[src/rtl/crtc_pkg.sv]
// Shared definitions for the CRTC register sequencer: register map,
// power-on defaults and FSM encodings.
package crtc_pkg;

  localparam logic [1:0] REG_CURSOR_HI = 2'd0;
  localparam logic [1:0] REG_CURSOR_LO = 2'd1;
  localparam logic [1:0] REG_SCANLINES = 2'd2;
  localparam logic [1:0] REG_MODE      = 2'd3;

  // Scanline register default: cursor end line 14, start line 13.
  localparam logic [7:0] REG2_DEFAULT = 8'hED;

  typedef enum logic [2:0] {
    ST_INIT     = 3'd0,
    ST_SETUP    = 3'd1,
    ST_STROBE   = 3'd2,
    ST_HOLD     = 3'd3,
    ST_IDLE     = 3'd4,
    ST_WAIT_VBL = 3'd5
  } state_e;

  typedef enum logic {
    SRC_INIT = 1'b0,
    SRC_HOST = 1'b1
  } src_e;

  // Cursor position lives in regs 0/1; writes there may tear the cursor mid-frame.
  function automatic logic is_cursor_reg(input logic [1:0] addr);
    return addr <= REG_CURSOR_LO;
  endfunction

endpackage

[src/rtl/crtc_reg_sequencer.sv]
// Sole writer of the CRTC register file. Writes the four power-on defaults
// after reset, then turns host writes into timed address/data/n_write cycles,
// holding cursor-position writes back until vertical blanking.
//
// state    | meaning
// ---------+-----------------------------------------------------------
// INIT     | load default for reg init_idx onto address/data
// SETUP    | address/data driven, n_write high, SETUP_CYCLES cycles
// STROBE   | n_write low, PULSE_CYCLES cycles
// HOLD     | n_write high again (register latched), address/data held 1 cycle
// IDLE     | waiting for host_req
// WAIT_VBL | cursor write captured, waiting for vblank before strobing
module crtc_reg_sequencer
  import crtc_pkg::*;
#(
  parameter int unsigned SETUP_CYCLES = 1,
  parameter int unsigned PULSE_CYCLES = 2,
  parameter bit          DEFER_CURSOR = 1'b1,
  parameter logic [7:0]  INIT_R0      = 8'h00,
  parameter logic [7:0]  INIT_R1      = 8'h00,
  parameter logic [7:0]  INIT_R2      = REG2_DEFAULT,
  parameter logic [7:0]  INIT_R3      = 8'h00
) (
  input  logic       clk,
  input  logic       n_reset,
  input  logic       host_req,
  input  logic [1:0] host_addr,
  input  logic [7:0] host_data,
  output logic       host_ack,
  input  logic       vblank,
  output logic [1:0] rf_address,
  output logic [7:0] rf_data,
  output logic       rf_n_write,
  output logic       init_done,
  output logic       busy
);

  // Counter reload values: the counter expires after N cycles in its state.
  localparam logic [3:0] SETUP_LOAD = 4'(SETUP_CYCLES - 1);
  localparam logic [3:0] PULSE_LOAD = 4'(PULSE_CYCLES - 1);

  state_e     state_q, state_d;
  src_e       src_q, src_d;
  logic [3:0] cnt_q, cnt_d;
  logic [1:0] init_idx_q, init_idx_d;
  logic [1:0] rf_address_q, rf_address_d;
  logic [7:0] rf_data_q, rf_data_d;
  logic       rf_n_write_q, rf_n_write_d;
  logic       host_ack_q, host_ack_d;
  logic       init_done_q, init_done_d;
  logic       busy_q, busy_d;
  logic [7:0] init_val;

  // Default value for the register currently being initialised.
  always_comb begin
    init_val = INIT_R0;
    case (init_idx_q)
      2'd0:    init_val = INIT_R0;
      2'd1:    init_val = INIT_R1;
      2'd2:    init_val = INIT_R2;
      default: init_val = INIT_R3;
    endcase
  end

  // Next-state and registered-output logic.
  always_comb begin
    state_d      = state_q;
    src_d        = src_q;
    cnt_d        = cnt_q;
    init_idx_d   = init_idx_q;
    rf_address_d = rf_address_q;
    rf_data_d    = rf_data_q;
    rf_n_write_d = rf_n_write_q;
    host_ack_d   = 1'b0;
    init_done_d  = init_done_q;

    case (state_q)
      ST_INIT: begin
        rf_address_d = init_idx_q;
        rf_data_d    = init_val;
        src_d        = SRC_INIT;
        cnt_d        = SETUP_LOAD;
        state_d      = ST_SETUP;
      end
      ST_SETUP: begin
        rf_n_write_d = 1'b1;
        if (cnt_q == 4'd0) begin
          rf_n_write_d = 1'b0;
          cnt_d        = PULSE_LOAD;
          state_d      = ST_STROBE;
        end else begin
          cnt_d = cnt_q - 4'd1;
        end
      end
      ST_STROBE: begin
        if (cnt_q == 4'd0) begin
          // Rising n_write here is the latch point; ack covers the HOLD cycle.
          rf_n_write_d = 1'b1;
          host_ack_d   = (src_q == SRC_HOST);
          state_d      = ST_HOLD;
        end else begin
          cnt_d = cnt_q - 4'd1;
        end
      end
      ST_HOLD: begin
        rf_n_write_d = 1'b1;
        if (src_q == SRC_INIT) begin
          if (init_idx_q == REG_MODE) begin
            init_done_d = 1'b1;
            state_d     = ST_IDLE;
          end else begin
            init_idx_d = init_idx_q + 2'd1;
            state_d    = ST_INIT;
          end
        end else begin
          state_d = ST_IDLE;
        end
      end
      ST_IDLE: begin
        if (host_req) begin
          rf_address_d = host_addr;
          rf_data_d    = host_data;
          src_d        = SRC_HOST;
          cnt_d        = SETUP_LOAD;
          if (DEFER_CURSOR && is_cursor_reg(host_addr) && !vblank) begin
            state_d = ST_WAIT_VBL;
          end else begin
            state_d = ST_SETUP;
          end
        end
      end
      ST_WAIT_VBL: begin
        rf_n_write_d = 1'b1;
        // Once launched the write runs to completion even if vblank ends.
        if (vblank) begin
          cnt_d   = SETUP_LOAD;
          state_d = ST_SETUP;
        end
      end
      default: begin
        state_d = ST_INIT;
      end
    endcase

    busy_d = (state_d != ST_IDLE);
  end

  // State and output registers with synchronous active-low reset.
  always_ff @(posedge clk) begin
    if (!n_reset) begin
      state_q      <= ST_INIT;
      src_q        <= SRC_INIT;
      cnt_q        <= 4'd0;
      init_idx_q   <= 2'd0;
      rf_address_q <= 2'd0;
      rf_data_q    <= 8'd0;
      rf_n_write_q <= 1'b1;
      host_ack_q   <= 1'b0;
      init_done_q  <= 1'b0;
      busy_q       <= 1'b1;
    end else begin
      state_q      <= state_d;
      src_q        <= src_d;
      cnt_q        <= cnt_d;
      init_idx_q   <= init_idx_d;
      rf_address_q <= rf_address_d;
      rf_data_q    <= rf_data_d;
      rf_n_write_q <= rf_n_write_d;
      host_ack_q   <= host_ack_d;
      init_done_q  <= init_done_d;
      busy_q       <= busy_d;
    end
  end

  assign rf_address = rf_address_q;
  assign rf_data    = rf_data_q;
  assign rf_n_write = rf_n_write_q;
  assign host_ack   = host_ack_q;
  assign init_done  = init_done_q;
  assign busy       = busy_q;

endmodule
[config.mk]
export PLATFORM = ihp-sg13g2
export DESIGN_NAME = crtc_reg_sequencer
export DESIGN_NICKNAME = d
export VERILOG_FILES = /design/src/rtl/crtc_pkg.sv /design/src/rtl/crtc_reg_sequencer.sv
export SDC_FILE = /design/constraint.sdc
export NUM_CORES = 1
export LEC_CHECK = 0
export BUFFER_PORTS_ARGS = -buffer_cell sg13g2_buf_2
export CELL_PAD_IN_SITES_DETAIL_PLACEMENT = 1
export CELL_PAD_IN_SITES_GLOBAL_PLACEMENT = 2
export CORE_ASPECT_RATIO = 0.6
export CORE_UTILIZATION = 35
export DETAILED_ROUTE_END_ITERATION = 10
export PLACE_DENSITY_LB_ADDON = 0.1
export SLEW_MARGIN = 5
export SYNTH_ARGS = -nofsm -noshare
export SYNTH_HDL_FRONTEND = slang
export SYNTH_SLANG_ARGS = --single-unit
export TNS_END_PERCENT = 30
[constraint.sdc]
create_clock -name clk -period 1.2 [get_ports clk]
set_input_delay 0.24 -clock clk [delete_from_list [all_inputs] [get_ports clk]]
set_output_delay 0.24 -clock clk [all_outputs]
set_load 0.01 [all_outputs]
## Word level (Yosys, flattened, before mapping)

Cells that the tools add are included.

| storage, ports and cells | value |
|---|---|
| bits in registers | 24 |
| input port bits | 14 |
| logic and storage cells | 64 |
| output and inout bits | 14 |

| cells by class | value |
|---|---|
| mux-type cells | 23 |
| order comparisons | 1 |
| equality and inequality tests | 12 |
| bitwise operators | 2 |
| reduce and logical (&&, ||, !) cells | 14 |
| add/sub/neg operators | 2 |

Operator list:

| operator | number |
|---|---|
| 2-to-1 mux 3 bit | 7 |
| case mux 4 bit (5 select lines) | 1 |
| case mux 3 bit (6 select lines) | 1 |
| 2-to-1 mux 4 bit | 4 |
| 2-to-1 mux 8 bit | 2 |
| case mux 8 bit (2 select lines) | 1 |
| AND reduction 3 bit | 3 |
| != test 2 bit, second input constant | 4 |
| == test 3 x 2 -> 1 bit, second input constant | 2 |
| == test 3 bit, second input constant | 2 |
| nonzero test 5 bit | 1 |
| == test 2 bit, second input constant | 2 |
| zero test 4 bit | 1 |
| case mux 2 bit (2 select lines) | 1 |
| AND reduction 2 bit | 2 |
| AND reduction 4 bit | 1 |
| subtractor 4 x 1 -> 4 bit, second input constant | 1 |
| == test 3 x 1 -> 1 bit, second input constant | 1 |
| zero test 3 bit | 1 |
| 2-to-1 mux 1 bit | 3 |
| != test 3 bit, second input constant | 1 |
| case mux 1 bit (3 select lines) | 1 |
| nonzero test 3 bit | 1 |
| adder 2 x 1 -> 2 bit, second input constant | 1 |
| other kinds (8) | 9 |

## Longest topological paths before layout

Gate-level depths: netlist of the first run.

| depth | value |
|---|---|
| depth after elaboration | 6 |
| gate-level depth with buffers | 5 |
| gate-level depth less buffers | 4 |

## Worst setup path before layout of the first run

OpenSTA, ideal clock, no wires.

| timing path | value |
|---|---|
| kind | flip-flop to flip-flop |
| start point | register cnt_q[0] |
| end point | register rf_n_write_q, in the netlist rf_n_write |
| slack | 341 ps |
| arrival | 732 ps |
| required time | 1073 ps |
| library setup time | 127 ps |
| path buffers | 1 |
| clock period less this slack | 859 ps |
| cell stages (with the launch flop) | 6 |
| cells stage by stage | dfrbpq_1 > or4_1 > buf_4 > o21ai_1 > a21oi_1 > o21ai_1 |

| between the ends | value |
|---|---|
| longest elaborated chain between the ends | 3 |
| elaborated cells between the ends (all ways) | 5 |
| classes of those cells | eq/ne: 1; mux: 2; reduce/logical: 2 |

Ends and longest elaborated chain:

| what | line | text |
|---|---|---|
| start: declaration | crtc_reg_sequencer.sv:44 | `logic [3:0] cnt_q, cnt_d;` |
| start signal: assignment | crtc_reg_sequencer.sv:164 | `cnt_q <= cnt_d;` |
| zero test 4 bit (*) | crtc_reg_sequencer.sv:87, crtc_reg_sequencer.sv:96 |  |
| 2-to-1 mux 1 bit / != test 2 bit (equally long branches) | - |  |
| case mux 1 bit (3 select lines) / AND reduction 2 bit (equally long branches) | - |  |
| end signal: assignment | crtc_reg_sequencer.sv:168 | `rf_n_write_q <= rf_n_write_d;` |
| end: declaration | crtc_reg_sequencer.sv:48 | `logic rf_n_write_q, rf_n_write_d;` |

Every way passes the cells marked *; elsewhere a longest branch is shown, timed or not.
A chain may end at the register's enable or synchronous reset.

## Final worst setup path of the first run

| timing path | value |
|---|---|
| start point | register cnt_q[0] |
| end point | register cnt_q[1] |

| between the ends | value |
|---|---|
| longest elaborated chain between the ends | 3 |
| elaborated cells between the ends (all ways) | 7 |
| classes of those cells | add/sub: 1; eq/ne: 1; mux: 3; reduce/logical: 2 |

Ends and longest elaborated chain:

| what | line | text |
|---|---|---|
| subtractor 4 x 1 -> 4 bit / zero test 4 bit (equally long branches) | - |  |
| 2-to-1 mux 4 bit, or another cell as far along | crtc_reg_sequencer.sv:96 | `if (cnt_q == 4'd0) begin` |
| case mux 4 bit (5 select lines) / AND reduction 4 bit (equally long branches) | - |  |

Parallel ways exist; a longest one is shown, timed or not. The select of a mux whose other input is x is not followed.

==> results of run 1 <==
## cells by family after synthesis
| logic type | count (synthesis) |
|---|---|
| compound gates | 36 |
| xor+xnor | 1 |
| buf+inv | 15 |
| flops | 24 |
| mux | 1 |
| other cells | 1 |
| simple gates | 67 |
## Yosys cell counts (2+ instances only)
library cell      n
sg13g2_dfrbpq_1  24
sg13g2_o21ai_1   17
sg13g2_a21oi_1   15
sg13g2_nor3_1    14
sg13g2_nand2_1   11
sg13g2_nor2_1    11
sg13g2_inv_1      8
sg13g2_nand2b_1   6
sg13g2_nand3_1    4
sg13g2_nor2b_1    4
sg13g2_nand3b_1   3
sg13g2_nor2_2     3
sg13g2_a22oi_1    2
sg13g2_and3_1     2
sg13g2_buf_1      2
sg13g2_buf_4      2
sg13g2_buf_8      2
sg13g2_nor4_1     2
## through the flow
stage,hold WS [ns],cells
2_1_floorplan,0.254,168
3_3_place_gp,0.274,198
3_5_place_dp,0.271,198
4_1_cts,0.214,203
5_1_grt,0.207,203
6_report,0.218,203
## cell type report
| type | instances | share of cell area |
|---|---|---|
| Timing Repair Buffer | 37 | 0.114 |
| Multi-Input combinational cell | 105 | 0.361 |
| Inverter | 8 | 0.0156 |
| Tie cell | 24 | 0.0624 |
| Clock buffer | 5 | 0.0260 |
| Sequential cell | 24 | 0.421 |
## routing by layer
| layer | global-route usage | part of all wire |
|---|---|---|
| Metal2 | 0.107 | 0.47 |
| Metal3 | 0.0974 | 0.53 |
| Metal4 | 0 | 0.0020 |
| Metal5 | 0 | 0 |
## worst paths after layout
check	from	end	slack [ns]	cells past startpoint
worst max-delay path	cnt_q[0]	cnt_q[1]	0.13	5
worst min register to register	cnt_q[3]	cnt_q[3]	0.28	2
worst min-delay path	host_data[3]	rf_data[3]	0.22	3
worst max register to register	cnt_q[0]	cnt_q[1]	0.13	5
## worst max-delay path, stage by stage, from the launching register on
cell	delay (ns)
sg13g2_dfrbpq_1	0.24
sg13g2_or4_1	0.33
sg13g2_buf_1	0.13
sg13g2_a21oi_2	0.10
sg13g2_nor3_1	0.07
sg13g2_o21ai_1	0.09
## sequential cells by signal, summed over array words and instances, names as in the netlist
| signal | count |
|---|---|
| cnt_q | 4 |
| rf_n_write | 1 |
| init_done | 1 |
| src_q | 1 |
| host_ack | 1 |
| init_idx_q | 2 |
| rf_address | 2 |
| rf_data | 8 |
| busy | 1 |
| state_q | 3 |
## power by group
group / internal [mW] / switching (mW)
clock network: 0.154 / 0.177
registers: 1.24 / 0.0694
logic: 0.217 / 0.309
==> impl_metrics.py, run 1 <==
metrics = {
    "outcome": {
        "outcome": "finished, final reports clean",
    },
    "timing": {
        "max_freq_mhz": 936,
        "final.setup.tns_ns": 0,
        "grt_setup_unrepaired": "no",
        "timing.final.hold_violations": 0,
        "final_period_util": 0.890,
        "slew_headroom": 0.899,
        "fanout_violations": 0,
        "tightest_slew_ns": 0.253,
        "finalWorstSetupSlack_ns": 0.131,
        "report.final.setup_viol": 0,
        "finalCriticalPeriod_ns": 1.07,
        "worst_clock_skew_ns": 0.00397,
        "slew_viol_final": 0,
    },
    "logic_synthesis": {
        "syn_avg_cell_area_sq_um": 16.1,
        "netlist_top_cells_area": "sg13g2_dfrbpq_1, sg13g2_o21ai_1, sg13g2_a21oi_1",
        "synth.lib_cells_used.distinct": 31,
        "synth_area_leader_cell": "sg13g2_dfrbpq_1",
        "ys_seq_area_frac": 0.504,
        "muxShareOfSynthArea": 0.00778,
        "area_fraction_in_compound_gates_after_synthesis": 0.146,
        "post_synth_and_or_nand_nor_area_fraction": 0.271,
        "netlist_area_sq_mm": 0.00233,
        "synth_comb_area_leader": "simple AND/OR/NAND/NOR gates",
        "yosys_warnings": 1,
        "synthesized_instance_count": 145,
        "ys_seq_elements": 24,
        "synth-xor-area-share": 0.00622,
        "postSynth.topFlopCell": "sg13g2_dfrbpq_1",
        "netlist.area_leader.share": 0.504,
    },
    "worst_setup_path": {
        "worst-endpoint-required_ns": 1.26,
        "startpoint_type": "flip-flop",
        "critPathKind": "reg2reg",
        "critical_path.endpoint_type": "flip-flop",
        "worst_path_fanout_max": 8,
        "crit_arrival_ns": 1.13,
    },
    "die": {
        "io_pins": 28,
        "tapCellCount": 0,
        "placementRows": 16,
        "die-height_um": 98.2,
        "core_sq_mm": 0.00636,
        "floorplan.initialDensity": 0.367,
        "die-area_sq_mm": 0.0138,
        "die_w_um": 140,
    },
    "clocking": {
        "tritoncts": "built",
        "cts.sinks": 24,
        "cts_root_buf": "sg13g2_buf_4",
        "cts.htree.levels": 2,
        "cts_buffer_depth": 2,
        "numCtsBuffers": 5,
        "path_clk_slew_ns": 0.05,
        "insertion_delay_ns": 0.19,
        "post-cts-setup-buffers": 0,
        "cts_hold_buffers": 0,
        "postCtsResizedCells": 0,
    },
    "route": {
        "metal4_length_um": 10,
        "initialDrtViolationCount": 59,
        "detail_route_metal3_wl_mm": 2.57,
        "detail_route.wl_per_cell_um": 24.1,
        "detail_route.drc_violations": 0,
        "dr.pass1.iters": 4,
        "metal2Wirelength_mm": 2.31,
        "drt-total-wl_mm": 4.89,
        "antenna_violating_nets_post_route": 0,
        "vias": 1108,
        "vias_per_cell": 5.46,
    },
    "placement": {
        "worst_slack_at_placement_ns": 0.154,
        "post_dp_hpwl_mm": 3.97,
        "placed_area_sq_mm": 0.00272,
        "port-buffer-count": 27,
        "routabilityCongestion": 0.498,
    },
    "pwr": {
        "power.static_leakage_nw": 213,
        "ir_worst_vdd_uv": 5290,
        "power_density_mw_per_mm2": 775,
        "finalPower_mw": 2.16,
    },
    "global_route": {
        "largest_net_degree_at_the_start_of_global_routing": 9,
        "grt_pass1_wl_mm": 7.65,
        "first_global_vias": 1225,
        "number_of_antenna_violations_at_the_first_check_in_global_routing": 0,
        "gr-usage-all-layers": 0.0509,
        "grt-ovfl-total": 0,
    },
    "finish": {
        "regArea_sq_mm": 0.00118,
        "final_core_util": 0.439,
        "mostFrequentLayoutCells": "sg13g2_buf_2, sg13g2_dfrbpq_1, sg13g2_tiehi",
        "layout_commonest_cell": "sg13g2_buf_2",
        "postLayoutCellArea_sq_mm": 0.00279,
        "design.final.nets": 219,
        "n_diodes": 0,
        "final.fill_count": 465,
        "proportion_of_layout_cells_with_a_drive_suffix_above_1": 0.197,
        "multiInputGateArea_sq_mm": 0.00101,
        "area_growth_syn_to_layout_pct": 19.6,
    },
    "run": {
        "max-cap-violations": 0,
    },
    "min_path": {
        "hold_class": "in2reg",
    },
}
(Power assumes the default switching activity.)
==> run 2: changes to the inputs <==
--- a/config.mk
+++ b/config.mk
@@ -5,10 +5,11 @@
 export SDC_FILE = /design/constraint.sdc
 export NUM_CORES = 1
 export LEC_CHECK = 0
-export BUFFER_PORTS_ARGS = -buffer_cell sg13g2_buf_2
+export BUFFER_PORTS_ARGS = -buffer_cell sg13g2_buf_4
 export CELL_PAD_IN_SITES_DETAIL_PLACEMENT = 1
 export CELL_PAD_IN_SITES_GLOBAL_PLACEMENT = 2
 export CORE_ASPECT_RATIO = 0.6
+export CORE_MARGIN = 20
 export CORE_UTILIZATION = 35
 export DETAILED_ROUTE_END_ITERATION = 10
 export PLACE_DENSITY_LB_ADDON = 0.1
==> constraint.sdc (replaced) <==
create_clock -name clk -period 1.2 [get_ports clk]
set_input_delay 0.06 -clock clk [delete_from_list [all_inputs] [get_ports clk]]
set_output_delay 0.06 -clock clk [all_outputs]
set_load 0.01 [all_outputs]
==> run 2 against run 1 <==
  * Final area is 5.3% higher
  * Clock skew is 0.00081 ns higher
  * Clock power is 2% lower
  * Die area is 8.8% higher
  * Combinational power is 12% higher
  * Total power is 2.9% higher
  * Critical path depth is 1 higher
  * Non-clock buffer count stayed put
  * Sequential power hardly changed
  * Critical path type unchanged
  * Critical endpoint is now cnt_q[2]
  * Largest cell class unchanged
  * Largest power group unchanged
==> impl_metrics.py, run 2 (same netlist as run 1, synthesis figures left out) <==
metrics = {
    "route": {
        "detail_route_metal3_wl_mm": 2.48,
        "vias": 1107,
        "vias_per_cell": 5.45,
        "detail_route.drc_violations": 0,
        "initialDrtViolationCount": 51,
        "detail_route.wl_per_cell_um": 24.8,
        "drt-total-wl_mm": 5.04,
        "antenna_violating_nets_post_route": 0,
        "dr.pass1.iters": 4,
        "metal2Wirelength_mm": 2.54,
        "metal4_length_um": 21,
    },
    "global_route": {
        "largest_net_degree_at_the_start_of_global_routing": 9,
        "grt_pass1_wl_mm": 7.86,
        "number_of_antenna_violations_at_the_first_check_in_global_routing": 0,
        "grt-ovfl-total": 0,
        "first_global_vias": 1242,
        "gr-usage-all-layers": 0.0477,
    },
    "die": {
        "tapCellCount": 0,
        "die-area_sq_mm": 0.0150,
        "floorplan.initialDensity": 0.367,
        "die_w_um": 145,
        "placementRows": 16,
        "die-height_um": 103,
        "core_sq_mm": 0.00636,
        "io_pins": 28,
    },
    "clocking": {
        "path_clk_slew_ns": 0.05,
        "cts.htree.levels": 2,
        "postCtsResizedCells": 0,
        "tritoncts": "built",
        "insertion_delay_ns": 0.19,
        "numCtsBuffers": 5,
        "cts_root_buf": "sg13g2_buf_4",
        "cts.sinks": 24,
        "cts_buffer_depth": 2,
    },
    "timing": {
        "tightest_slew_ns": 0.235,
        "timing.final.hold_violations": 0,
        "final_period_util": 0.956,
        "worst_clock_skew_ns": 0.00478,
        "max_freq_mhz": 872,
        "fanout_violations": 0,
        "finalCriticalPeriod_ns": 1.15,
        "report.final.setup_viol": 0,
        "slew_headroom": 0.906,
        "slew_viol_final": 0,
        "finalWorstSetupSlack_ns": 0.0533,
    },
    "worst_setup_path": {
        "startpoint_type": "flip-flop",
        "worst-endpoint-required_ns": 1.27,
        "worst_path_fanout_max": 8,
        "crit_arrival_ns": 1.21,
        "critPathKind": "reg2reg",
        "critical_path.endpoint_type": "flip-flop",
    },
    "pwr": {
        "finalPower_mw": 2.23,
        "ir_worst_vdd_uv": 4120,
        "power.static_leakage_nw": 208,
        "power_density_mw_per_mm2": 757,
    },
    "placement": {
        "post_dp_hpwl_mm": 4.17,
        "dpl.cell_count": 196,
        "port-buffer-count": 27,
        "routabilityCongestion": 0.500,
        "worst_slack_at_placement_ns": 0.0853,
    },
    "outcome": {
        "outcome": "finished, final reports clean",
    },
    "min_path": {
        "hold_class": "in2reg",
    },
    "finish": {
        "layout_commonest_cell": "sg13g2_buf_4",
        "n_diodes": 0,
        "mostFrequentLayoutCells": "sg13g2_buf_4, sg13g2_dfrbpq_1, sg13g2_tiehi",
        "proportion_of_layout_cells_with_a_drive_suffix_above_1": 0.202,
        "area_growth_syn_to_layout_pct": 26.0,
        "design.final.nets": 219,
        "largest_register_ffs": 8,
        "finish.cell_count_without_fillers": 203,
    },
    "run": {
        "max-cap-violations": 0,
    },
}
## run 2: layout make-up
cell class / count / area [sq um]
flip-flops and latches: 24 / 1180
multi-input cells: 105 / 1010
inverters: 8 / 43.5
repair buffers: 37 / 466
tie cells: 24 / 174
clock buffers: 5 / 72.6
fillers: 469 / 3420
## run 2: worst paths after layout
path                startpoint          to  slack [ns]  cells past startpoint
setup / recovery    state_q[0]    cnt_q[2]        0.05                      6
hold / removal    host_data[2]  rf_data[2]        0.04                      3
setup reg to reg    state_q[0]    cnt_q[2]        0.05                      6
hold reg to reg       cnt_q[3]    cnt_q[3]        0.30                      2
## run 2: routing by layer
metal / up-vias / share of wire / track usage
Metal5: - / 0 / 0
Metal4: 0 / 0.0042 / 0
Metal3: 6 / 0.49 / 0.0852
Metal2: 488 / 0.50 / 0.108
Metal1: 613 / - / -
## run 2: worst max-delay path, cell delays in order, from the launching register on
cell and delay [ns]:
sg13g2_dfrbpq_1 0.28, sg13g2_buf_1 0.18, sg13g2_xnor2_1 0.15, sg13g2_buf_1 0.11, sg13g2_nor4_2 0.14, sg13g2_nand3b_1 0.12, sg13g2_o21ai_1 0.05
## run 2: where the power goes
part           total (mW)  switching [mW]  internal [mW]
clock               0.326           0.172          0.154
combinational       0.589           0.324          0.265
sequential           1.31          0.0731           1.24
total                2.23           0.569           1.66
## run 2: repair_timing
item                                    CTS  global route
endpoints found under the setup margin    0             1
hold buffers                              0             0
setup buffers                             0             2
## run 2: per-stage QoR
step	cell area, sq um	setup TNS, ns	hold WS (ns)	utilization
after floorplan	2500	0	0.166	-
after global placement	2850	0	0.233	0.449
after detailed placement	2850	0	0.241	0.449
after CTS	2920	0	0.0308	0.460
after global routing	2940	-0.0289	0.0273	0.462
final	2940	0	0.0361	0.462
==> run 3: changes to the inputs <==
--- a/config.mk
+++ b/config.mk
@@ -10,7 +10,8 @@
 export CELL_PAD_IN_SITES_GLOBAL_PLACEMENT = 2
 export CORE_ASPECT_RATIO = 0.6
 export CORE_MARGIN = 20
-export CORE_UTILIZATION = 35
+export CORE_UTILIZATION = 36
+export CTS_BUF_LIST = sg13g2_buf_8
 export DETAILED_ROUTE_END_ITERATION = 10
 export PLACE_DENSITY_LB_ADDON = 0.1
 export SLEW_MARGIN = 5
==> run 3 against run 2 <==
  * First-iteration DRC count decreased by 3.9%
  * Core utilization is 5.1 points higher
  * Hold slack better by 0.053 ns
  * Critical endpoint unchanged
  * Flip-flop and latch count unchanged
  * Maximum frequency increased by 4.1%
  * Setup slack improved by 0.046 ns
  * Sequential share of layout area decreased by 1.0 points
  * Combinational power up 8.0%
  * Wire length grew 2.6%
  * Register-to-register slack improved by 0.05 ns
  * Critical path depth stayed put
  * Clock power is 56% higher
==> impl_metrics.py, run 3 (same netlist as run 1, synthesis figures left out) <==
metrics = {
    "outcome": {
        "outcome": "finished, final reports clean",
    },
    "route": {
        "detail_route.drc_violations": 0,
        "metal4_length_um": 41,
        "detail_route_metal3_wl_mm": 2.70,
        "dr.pass1.iters": 4,
        "vias": 1149,
        "detail_route.wl_per_cell_um": 25.3,
        "initialDrtViolationCount": 49,
        "vias_per_cell": 5.63,
        "metal2Wirelength_mm": 2.42,
        "antenna_violating_nets_post_route": 0,
        "drt-total-wl_mm": 5.17,
    },
    "finish": {
        "final.fill_count": 411,
        "mostFrequentLayoutCells": "sg13g2_buf_4, sg13g2_dfrbpq_1, sg13g2_tiehi",
        "n_diodes": 0,
        "regArea_sq_mm": 0.00118,
        "multiInputGateArea_sq_mm": 0.00101,
        "postLayoutCellArea_sq_mm": 0.00302,
        "proportion_of_layout_cells_with_a_drive_suffix_above_1": 0.211,
        "layout_commonest_cell": "sg13g2_buf_4",
        "design.final.nets": 220,
        "final_core_util": 0.513,
        "largest_register_ffs": 8,
        "finish.cell_count_without_fillers": 204,
        "area_growth_syn_to_layout_pct": 29.2,
    },
    "worst_setup_path": {
        "critical_path.endpoint_type": "flip-flop",
        "worst_path_fanout_max": 7,
        "worst_setup_path_startpoint": "state_q[1]",
        "startpoint_type": "flip-flop",
        "worst-endpoint-required_ns": 1.22,
        "critPathKind": "reg2reg",
        "timing.rr.start": "state_q[1]",
        "crit_arrival_ns": 1.12,
    },
    "die": {
        "die_w_um": 144,
        "die-height_um": 102,
        "core_sq_mm": 0.00588,
        "floorplan.initialDensity": 0.397,
        "placementRows": 15,
        "die-area_sq_mm": 0.0147,
        "io_pins": 28,
        "tapCellCount": 0,
    },
    "clocking": {
        "cts_buffer_depth": 2,
        "numCtsBuffers": 5,
        "path_clk_slew_ns": 0.03,
        "cts.htree.levels": 2,
        "cts.sinks": 24,
        "cts_root_buf": "sg13g2_buf_8",
        "tritoncts": "built",
        "insertion_delay_ns": 0.14,
        "cts_hold_buffers": 0,
    },
    "global_route": {
        "first_global_vias": 1257,
        "grt-ovfl-total": 0,
        "number_of_antenna_violations_at_the_first_check_in_global_routing": 0,
        "gr-usage-all-layers": 0.0504,
        "largest_net_degree_at_the_start_of_global_routing": 9,
        "grt_pass1_wl_mm": 8.19,
    },
    "placement": {
        "dpl.cell_count": 198,
        "placed_area_sq_mm": 0.00287,
        "worst_slack_at_placement_ns": 0.122,
        "routabilityCongestion": 0.518,
        "post_dp_hpwl_mm": 4.26,
        "port-buffer-count": 27,
    },
    "timing": {
        "worst_clock_skew_ns": 0.00205,
        "report.final.setup_viol": 0,
        "finalWorstSetupSlack_ns": 0.0989,
        "final_period_util": 0.918,
        "fanout_violations": 0,
        "timing.final.hold_violations": 0,
        "slew_viol_final": 0,
        "tightest_slew_ns": 0.277,
        "grt_setup_unrepaired": "no",
        "final.setup.tns_ns": 0,
        "slew_headroom": 0.890,
        "finalCriticalPeriod_ns": 1.10,
        "max_freq_mhz": 908,
    },
    "run": {
        "max-cap-violations": 0,
    },
    "min_path": {
        "hold_class": "in2reg",
        "min-delay-start": "host_data[2]",
    },
    "pwr": {
        "power_density_mw_per_mm2": 813,
        "ir_worst_vdd_uv": 7170,
        "power.static_leakage_nw": 176,
    },
}
[run 3: changes by cell type in the layout (fill, tap and decap cells not counted)]
cell,before,now
sg13g2_buf_4,32,28
sg13g2_buf_1,9,8
sg13g2_buf_8,0,6
[run 3: stage by stage]
step                power, mW  hold slack (ns)
finish                   2.45           0.0896
CTS                      2.43           0.0835
detailed placement       1.92            0.234
global route             2.56           0.0886
global placement         1.89            0.232
floorplan                1.71            0.166
[run 3: worst paths after layout]
check / to / slack, ns / cells past startpoint
worst max-delay path: cnt_q[2] / 0.1 / 6
worst min-delay path: rf_data[2] / 0.09 / 3
worst max register to register: cnt_q[2] / 0.1 / 6
worst min register to register: cnt_q[3] / 0.29 / 2
[run 3: cell type report]
type / count / share of cell area
flip-flops and latches: 24 / 0.390
multi-input cells: 105 / 0.334
repair buffers: 38 / 0.165
tie cells: 24 / 0.0578
clock buffers: 5 / 0.0391
inverters: 8 / 0.0144
[run 3: layer usage]
| metal | vias up | share of wire | global-route usage |
|---|---|---|---|
| Metal4 | 0 | 0.0079 | 0 |
| Metal3 | 8 | 0.52 | 0.0947 |
| Metal1 | 615 | - | - |
| Metal5 | - | 0 | 0 |
| Metal2 | 526 | 0.47 | 0.108 |
[run 3: power by group]
part	switching, mW	internal (mW)
sequential	0.0672	1.24
combinational	0.338	0.298
clock	0.199	0.307
total	0.604	1.85
[run 3: worst max-delay path, cell delays in order (launching register included)]
cell and delay, ns:
sg13g2_dfrbpq_1 0.23, sg13g2_buf_1 0.19, sg13g2_xnor2_1 0.14, sg13g2_buf_8 0.10, sg13g2_nor4_2 0.15, sg13g2_nand3b_1 0.12, sg13g2_o21ai_1 0.05
[run 3: what timing repair did]
action | 4_1_cts | 5_1_grt
setup endpoints to repair | 0 | 1
endpoints found under the hold margin | 0 | 0
resized for setup | 0 | 0
setup buffers | 0 | 1
